[src/rtl/ntt_coeff_loader.sv]
// Coefficient load transmitter for the NTT/INTT core: packs host beats into even/odd pairs,
// strobes them into the core, kicks start and waits for done. Optional CANON_REDUCE_EN reduces inputs mod Q.
module ntt_coeff_loader #(
    parameter int N  = 256,
    parameter int DW = 16,
    parameter int Q  = 3329,
    localparam int PW = (N / 2 > 1) ? $clog2(N / 2) : 1
) (
    input  logic          clk,
    input  logic          rst,
    input  logic          go,
    input  logic          cfg_mode,
    input  logic          abort,
    input  logic          s_valid,
    output logic          s_ready,
    input  logic [DW-1:0] s_data,
    output logic          we,
    output logic [DW-1:0] data_ina,
    output logic [DW-1:0] data_inb,
    output logic          mode,
    output logic          start,
    input  logic          core_done,
    output logic          busy,
    output logic          job_done,
    output logic [PW-1:0] pair_cnt
);

    // state | meaning
    // IDLE  | no job; waits for go
    // FILL  | accepting coefficients, writing pairs to the core
    // KICK  | final pair written; pulse start next
    // RUN   | core running; waits for core_done
    typedef enum logic [1:0] {
        IDLE = 2'd0,
        FILL = 2'd1,
        KICK = 2'd2,
        RUN  = 2'd3
    } state_t;

    localparam logic [PW-1:0] LAST_PAIR = PW'(N / 2 - 1);

    state_t        state;
    logic [DW-1:0] hold;
    logic          half;
    logic [DW-1:0] coef;

`ifdef CANON_REDUCE_EN
    // Host guarantees x < 2Q, so one conditional subtract yields the canonical residue.
    assign coef = (s_data >= DW'(Q)) ? s_data - DW'(Q) : s_data;
`else
    logic unused_q;
    assign unused_q = ^DW'(Q);
    assign coef     = s_data;
`endif

    always_ff @(posedge clk) begin
        if (rst) begin
            state    <= IDLE;
            s_ready  <= 1'b0;
            we       <= 1'b0;
            start    <= 1'b0;
            busy     <= 1'b0;
            job_done <= 1'b0;
            data_ina <= '0;
            data_inb <= '0;
            mode     <= 1'b0;
            pair_cnt <= '0;
            hold     <= '0;
            half     <= 1'b0;
        end else begin
            we       <= 1'b0;
            start    <= 1'b0;
            job_done <= 1'b0;
            case (state)
                IDLE: begin
                    if (go) begin
                        state    <= FILL;
                        mode     <= cfg_mode;
                        pair_cnt <= '0;
                        half     <= 1'b0;
                        s_ready  <= 1'b1;
                        busy     <= 1'b1;
                    end
                end
                FILL: begin
                    if (abort) begin
                        state   <= IDLE;
                        s_ready <= 1'b0;
                        busy    <= 1'b0;
                        half    <= 1'b0;
                    end else if (s_valid && s_ready) begin
                        if (!half) begin
                            hold <= coef;
                            half <= 1'b1;
                        end else begin
                            we       <= 1'b1;
                            data_ina <= hold;
                            data_inb <= coef;
                            half     <= 1'b0;
                            // Final count stays at N/2-1 so it fits the counter width.
                            if (pair_cnt == LAST_PAIR) begin
                                state   <= KICK;
                                s_ready <= 1'b0;
                            end else begin
                                pair_cnt <= pair_cnt + 1'b1;
                            end
                        end
                    end
                end
                KICK: begin
                    if (abort) begin
                        state <= IDLE;
                        busy  <= 1'b0;
                    end else begin
                        start <= 1'b1;
                        state <= RUN;
                    end
                end
                RUN: begin
                    if (abort) begin
                        state <= IDLE;
                        busy  <= 1'b0;
                    end else if (core_done) begin
                        job_done <= 1'b1;
                        busy     <= 1'b0;
                        state    <= IDLE;
                    end
                end
                default: begin
                    state   <= IDLE;
                    s_ready <= 1'b0;
                    busy    <= 1'b0;
                end
            endcase
        end
    end

endmodule

[config.mk]
export PLATFORM = ihp-sg13g2
export DESIGN_NAME = ntt_coeff_loader
export DESIGN_NICKNAME = d
export VERILOG_FILES = /design/src/rtl/ntt_coeff_loader.sv
export SDC_FILE = /design/constraint.sdc
export NUM_CORES = 1
export LEC_CHECK = 0
export BUFFER_PORTS_ARGS = -buffer_cell sg13g2_buf_2
export CAP_MARGIN = 20
export CORE_AREA = 20 20 172 137
export CTS_CLUSTER_SIZE = 6
export DETAILED_ROUTE_END_ITERATION = 7
export DIE_AREA = 0 0 192 157
export GPL_TIMING_DRIVEN = 0
export PLACE_DENSITY = 0.56
export SLEW_MARGIN = 20
export SYNTH_ARGS = -nofsm -noshare
export SYNTH_HDL_FRONTEND = slang
export SYNTH_SLANG_ARGS = --single-unit
[constraint.sdc]
create_clock -name clk -period 2.9 [get_ports clk]
set_input_delay 0.29 -clock clk [delete_from_list [all_inputs] [get_ports clk]]
set_output_delay 0.29 -clock clk [all_outputs]
set_load 0.01 [all_outputs]
==> results.json, run 1 <==
{
  "final_instance_count_without_filler_cells": 463,
  "postSynthAreaPerCell_um2": 16.93,
  "syn-cell-area_um2": 5097,
  "num_rows": 30,
  "finalHoldViolations": 0,
  "die_x_um": 192,
  "dieHeight_um": 157,
  "switching_power_uw": 349.9,
  "p_int_mw": 2.042,
  "place.detailed.hpwl_mm": 8.980,
  "min_delay_worst_endpoint": "start",
  "synth-warning-count": 1,
  "worst_setup_start_kind": "flop",
  "ios": 68,
  "mostFrequentLayoutCell": "sg13g2_nand2_1",
  "layout_worst_path_cycle_share_pct": 55.94,
  "remaining_max_slew_budget_at_the_tightest_pin_pct": 83.21,
  "status": "finished, violations left",
  "share_clk_of_total_power_pct": 47.4,
  "diodes": 0,
  "postRouteWirelength_mm": 11.17,
  "worst_ir_drop_vdd_uv": 14690,
  "finClkSkew_ns": 0.005421,
  "clk_latency_ns": 0.29,
  "synth_seq_area_share_pct": 61.52,
  "timing.reg2reg.setup_slack_ns": 1.28,
  "portBuffers": 66,
  "synth.distinct_cells": 23,
  "root_buffer": "sg13g2_buf_8",
  "fillers": 1113,
  "detail_route.iter0.violations": 112,
  "post_placement_worst_setup_slack_ns": 1.272,
  "post_cts_setup_buffer_count": 0,
  "report.power.total_mw": 2.393,
  "postCtsResizedCells": 0,
  "clkSinkCount": 64,
  "whs_path_depth": 2,
  "cts.hold.buffers_added": 0,
  "worst_r2r_endpoint": "pair_cnt[2]",
  "final.hold.worst_slack_ns": 0.1644,
  "number_of_maximum_capacitance_constraint_violations": 0,
  "hold_class": "input pin to flop",
  "grt_first_pass_wirelength_mm": 17.19,
  "cp_data_required_time_ns": 3.06,
  "remaining_drc_errors": 0,
  "r2r_start": "pair_cnt[0]",
  "syn2layout_area_growth_pct": 37.70,
  "wl_per_cell_um": 24.13,
  "metal3RoutedLength_mm": 5.496,
  "seqCellArea_um2": 3135,
  "fp.coreArea_um2": 17200,
  "holdCritStartpoint": "abort",
  "routed.top_layer": "Metal4",
  "start_util_pct": 29.63,
  "num_tap_cells": 0,
  "critical_setup_path_class": "flop to flop",
  "multiInputGateArea_um2": 1800,
  "power.sequential.fraction_pct": 50.4,
  "sw_frac_of_total_pct": 14.63,
  "pwr_density_cell_nw_per_um2": 340.9,
  "pwr-share-comb_pct": 2.2,
  "global_route.overflow_total": 0,
  "initial_antenna_violation_count": 0,
  "postLayoutSetupSlackWorst_ns": 1.278,
  "number_of_global_route_vias_before_repair": 2665,
  "count_of_nets_after_finishing": 488,
  "tritoncts": "done",
  "cts_buffers": 17,
  "cellLeakagePower_nw": 665.5,
  "post_synthesis_sequential_element_count": 64,
  "max-clock-path-buffers": 2,
  "violations_in_the_final_reports": "fanout limit",
  "htreeDepth": 4,
  "fmax_mhz": 616.4,
  "metal2_length_mm": 5.663,
  "first_pass_iters": 4,
  "setup-tns-final_ns": 0,
  "rsz0062_at_grt": "no",
  "arrival_ns": 1.78,
  "clk_transition_reported_paths_ns": 0.03,
  "critical_path.max_fanout": 8,
  "die_area_um2": 30140,
  "timing.reg2reg.worst_path_depth": 6,
  "netlist_instances": 301,
  "maxSlewViolCount": 0,
  "grt_usage_pct": 5.250,
  "final_period_minus_worst_setup_slack_ns": 1.622,
  "grt_start_max_net_pins": 17,
  "viasPerCell": 5.166,
  "layout.cells.most_common_list": "sg13g2_nand2_1, sg13g2_buf_2, sg13g2_dfrbpq_1, sg13g2_tiehi, sg13g2_a21oi_1",
  "metal4RoutedLength_um": 11,
  "finalWeightedCongestion": 0.5106,
  "pins_over_their_fanout_limit": 1,
  "dpl.cell_count": 446,
  "postRouteAntennaNets": 0,
  "dr_total_vias": 2392,
  "setup-violations-final": 0,
  "post_route_cells_drive_above_1_share_pct": 18.79,
  "worst_slew_pin_slew_ns": 0.4210,
  "crit_path_end_kind": "flop"
}
==> area by class of cell <==
cell class | count | share of cell area, %
inverter | 4 | 0.3102
sequential | 64 | 44.67
tie | 64 | 6.618
clock buffer | 17 | 10.68
timing repair buffer | 82 | 10.19
buffer | 18 | 1.887
multi-input combinational | 214 | 25.65
==> worst max-delay path by stage <==
stage / to / start / slack, ns / depth (start not counted)
floorplan: pair_cnt[1] / pair_cnt[0] / 1.65 / 5
global placement: pair_cnt[3] / abort / 1.38 / 6
detailed placement: hold[10] / abort / 1.27 / 7
CTS: pair_cnt[2] / pair_cnt[0] / 1.30 / 6
global route: pair_cnt[1] / pair_cnt[0] / 1.17 / 6
finish: pair_cnt[2] / pair_cnt[0] / 1.28 / 6
==> cells in the mapped netlist, drive strengths merged <==
master / count / area, um2
nand3: 5 / 45.36
o21ai: 12 / 108.9
nor2: 8 / 58.06
nand4: 2 / 21.77
buf: 18 / 132.5
inv: 4 / 21.77
tiehi: 1 / 7.258
and4: 2 / 30.84
or4: 1 / 14.52
a21oi: 59 / 535.2
a221oi: 2 / 29.03
nor4: 4 / 54.43
nand2b: 4 / 36.29
and2: 4 / 36.29
dfrbpq: 64 / 3135
nand2: 104 / 754.8
nor3: 3 / 34.47
nor2b: 3 / 27.22
or3: 1 / 12.70
==> worst max-delay path, cell delays in order (launching register included) <==
cell and delay [ns]:
sg13g2_dfrbpq_1 0.18, sg13g2_buf_1 0.15, sg13g2_and4_2 0.22, sg13g2_nand4_1 0.30, sg13g2_a221oi_1 0.45, sg13g2_o21ai_1 0.15
sg13g2_o21ai_1 0.06
==> sequential cells by signal, summed over array words and instances, names as in the netlist <==
register  count
job_done      1
mode          1
pair_cnt      7
data_ina     16
busy          1
s_ready       1
state         2
we            1
data_inb     16
half          1
hold         16
start         1
==> through the flow <==
| stage | util, % | area, um2 |
|---|---|---|
| 2_1_floorplan | - | 5554 |
| 4_1_cts | 40.80 | 7018 |
| 6_report | 40.80 | 7018 |
| 5_1_grt | 40.80 | 7018 |
| 3_3_place_gp | 35.77 | 6153 |
| 3_5_place_dp | 36.45 | 6269 |
==> metal layers <==
metal   GRT usage (%)  vias up
Metal3          9.197        4
Metal5              0        -
Metal4              0        0
Metal1              -     1321
Metal2          12.13     1067
==> cells by family after synthesis <==
kind of cell    after synthesis  synth area share (%)
simple gates                141                 22.11
other cells                   1                0.1424
buf+inv                      22                 3.026
flops                        64                 61.52
compound gates               73                 13.21
==> power groups by stage <==
stage	clock (mW)	sequential (mW)	combinational, mW
after global routing	1.19	1.21	0.0604
after detailed placement	0	1.22	0.0524
after floorplan	0	1.22	0.0263
final	1.13	1.21	0.0527
after global placement	0	1.22	0.0497
after CTS	1.16	1.21	0.0525
Power figures use the tool's default switching activity.
==> run 2: changes to the inputs <==
--- a/config.mk
+++ b/config.mk
@@ -5,6 +5,7 @@
 export SDC_FILE = /design/constraint.sdc
 export NUM_CORES = 1
 export LEC_CHECK = 0
+export ABC_AREA = 1
 export BUFFER_PORTS_ARGS = -buffer_cell sg13g2_buf_2
 export CAP_MARGIN = 20
 export CORE_AREA = 20 20 172 137
==> constraint.sdc (replaced) <==
create_clock -name clk -period 1.58 [get_ports clk]
set_input_delay 0.158 -clock clk [delete_from_list [all_inputs] [get_ports clk]]
set_output_delay 0.158 -clock clk [all_outputs]
set_load 0.01 [all_outputs]
==> run 2 against run 1 <==
The flow still finishes with violations (fanout limit). Clock power is 84% higher. Core utilization is 0.063 points lower. Final area is 0.16% lower. Clock skew is 0.0030 ns lower. Largest power group unchanged. Hold slack worse by 0.14 ns. Highest routed layer unchanged. Largest cell class unchanged. Sequential cell count stayed put. Total power is 89% higher. Worst setup slack worse by 1.1 ns. Via count is 1.1% lower. Critical path depth is 3 higher. Sequential power is 87% higher. First-iteration DRC count is 33% lower.
==> results.json, run 2 <==
{
  "synth.distinct_cells": 22,
  "finalWeightedCongestion": 0.5023,
  "worst_ir_drop_vdd_uv": 7821,
  "fp.coreArea_um2": 17200,
  "min_delay_worst_endpoint": "mode",
  "initial_antenna_violation_count": 0,
  "postRouteAntennaNets": 0,
  "fillers": 1077,
  "worst_slew_pin_slew_ns": 0.2395,
  "synth_seq_area_share_pct": 61.76,
  "max-clock-path-buffers": 2,
  "setup-tns-final_ns": 0,
  "grt_usage_pct": 5.415,
  "post_synthesis_sequential_element_count": 64,
  "viasPerCell": 5.088,
  "worst_r2r_endpoint": "data_ina[8]",
  "layout_worst_path_cycle_share_pct": 86.22,
  "ys.flop_type": "sg13g2_dfrbpq_1",
  "pins_over_their_fanout_limit": 1,
  "diodes": 0,
  "number_of_global_route_vias_before_repair": 2534,
  "seqCellArea_um2": 3135,
  "die_x_um": 192,
  "grt_first_pass_wirelength_mm": 17.27,
  "tritoncts": "done",
  "start_util_pct": 29.51,
  "final_period_minus_worst_setup_slack_ns": 1.362,
  "timing.reg2reg.setup_slack_ns": 0.22,
  "critPathLaunch": "state[1]",
  "num_tap_cells": 0,
  "timing.reg2reg.worst_path_depth": 9,
  "remaining_max_slew_budget_at_the_tightest_pin_pct": 90.45,
  "clkSinkCount": 64,
  "biggestRegsByFlops": "data_ina: 16 flops, data_inb: 16 flops, hold: 16 flops",
  "layout.cells.most_common_list": "sg13g2_buf_2, sg13g2_dfrbpq_1, sg13g2_tiehi, sg13g2_a21oi_1, sg13g2_o21ai_1",
  "post_route_cells_drive_above_1_share_pct": 20.43,
  "holdCritStartpoint": "cfg_mode",
  "synth_area_leaders": "sg13g2_dfrbpq_1, sg13g2_a21oi_1, sg13g2_o21ai_1",
  "clk_latency_ns": 0.29,
  "num_rows": 30,
  "mostFrequentLayoutCell": "sg13g2_buf_2",
  "finalHoldViolations": 0,
  "root_buffer": "sg13g2_buf_8",
  "htreeDepth": 4,
  "post_cts_setup_buffer_count": 0,
  "cts.hold.buffers_added": 0,
  "violations_in_the_final_reports": "fanout limit",
  "remaining_drc_errors": 0,
  "number_of_maximum_capacitance_constraint_violations": 0,
  "whs_path_depth": 3,
  "place.detailed.hpwl_mm": 9.286,
  "syn-cell-area_um2": 5077,
  "crit_path_end_kind": "flop",
  "worst_setup_start_kind": "flop",
  "cellLeakagePower_nw": 673.9,
  "final.hold.worst_slack_ns": 0.02784,
  "r2r_start": "state[1]",
  "report.power.total_mw": 4.533,
  "maxSlewViolCount": 0,
  "yosys.area.top_type": "sg13g2_dfrbpq_1",
  "rsz0062_at_grt": "no",
  "synthTopCellsByCount": "sg13g2_dfrbpq_1, sg13g2_a21oi_1, sg13g2_o21ai_1",
  "status": "finished, violations left",
  "global_route.overflow_total": 0,
  "hold_class": "input pin to flop",
  "wl_per_cell_um": 24.72,
  "setup-violations-final": 0,
  "postRouteWirelength_mm": 11.50,
  "postSynthAreaPerCell_um2": 16.81,
  "dieHeight_um": 157,
  "dr_total_vias": 2366,
  "postCtsResizedCells": 0,
  "synthMostInstantiatedCell": "sg13g2_dfrbpq_1",
  "portBuffers": 67,
  "synth_top_cell_area_share_pct": 61.76,
  "synth-warning-count": 1,
  "syn2layout_area_growth_pct": 38.03,
  "count_of_nets_after_finishing": 490,
  "netlist_instances": 302,
  "grt_start_max_net_pins": 17,
  "die_area_um2": 30140,
  "ios": 68,
  "critical_setup_path_class": "flop to flop",
  "pwr_density_cell_nw_per_um2": 646.9,
  "cts_buffers": 17,
  "critical_path.max_fanout": 8,
  "finClkSkew_ns": 0.002464,
  "fmax_mhz": 734.1,
  "arrival_ns": 1.53,
  "detail_route.iter0.violations": 75,
  "first_pass_iters": 4,
  "cp_data_required_time_ns": 1.74,
  "clk_transition_reported_paths_ns": 0.03,
  "multiInputGateArea_um2": 1546
}
-- run 2: cell types whose count changed after synthesis, sizes merged, moves of 3 or more --
cell | previous run | this run
nand2 | 104 | 22
inv | 4 | 48
o21ai | 12 | 51
nor2 | 8 | 13
nor3 | 3 | 8
nor4 | 4 | 0
nand2b | 4 | 1
-- run 2: layer usage --
metal | track usage (%) | routed length [um] | up-vias
Metal5 | 0 | 0 | -
Metal1 | - | - | 1320
Metal2 | 12.39 | 5694 | 1001
Metal3 | 9.543 | 5609 | 45
Metal4 | 0.04566 | 193 | 0
-- run 2: power breakdown --
part | switching [mW] | internal [mW]
clock | 0.573 | 1.51
combinational | 0.122 | 0.0664
sequential | 0.0173 | 2.24
total | 0.712 | 3.82
-- run 2: per-stage QoR --
step / instances / setup WS, ns / cell area (um2) / utilization [%]
floorplan: 365 / 0.5741 / 5534 / -
global placement: 432 / 0.3661 / 6142 / 35.71
detailed placement: 448 / 0.2117 / 6258 / 36.38
CTS: 465 / 0.1987 / 7007 / 40.74
global route: 465 / 0.04116 / 7007 / 40.74
finish: 465 / 0.2178 / 7007 / 40.74
-- run 2: cell families (layout without fill, tap and decap cells) --
family / Yosys count / in the layout / share of synthesized area, %
buf+inv: 64 / 164 / 7.648
flops: 64 / 64 / 61.76
other cells: 1 / 64 / 0.1430
simple gates: 62 / 62 / 10.44
compound gates: 111 / 111 / 20.01
-- run 2: worst max path at each step --
stage	endpoint
final	data_ina[8]
after global placement	pair_cnt[4]
after detailed placement	data_ina[8]
after global routing	data_ina[5]
after CTS	data_ina[8]
after floorplan	pair_cnt[1]
-- run 2: cell type report --
cell class | instances | area share [%]
timing repair buffer | 83 | 10.33
multi-input combinational | 173 | 22.06
clock buffer | 17 | 10.69
sequential | 64 | 44.74
buffer | 16 | 1.761
inverter | 48 | 3.780
tie | 64 | 6.629
-- run 2: critical path: stages, from the launching register on --
cell and delay, ns:
sg13g2_dfrbpq_1 0.21, sg13g2_inv_2 0.06, sg13g2_nand2_2 0.08, sg13g2_nor2_2 0.12, sg13g2_nand2_2 0.15, sg13g2_inv_2 0.11, sg13g2_buf_2 0.12, sg13g2_buf_1 0.19
sg13g2_o21ai_1 0.11, sg13g2_a21oi_1 0.08
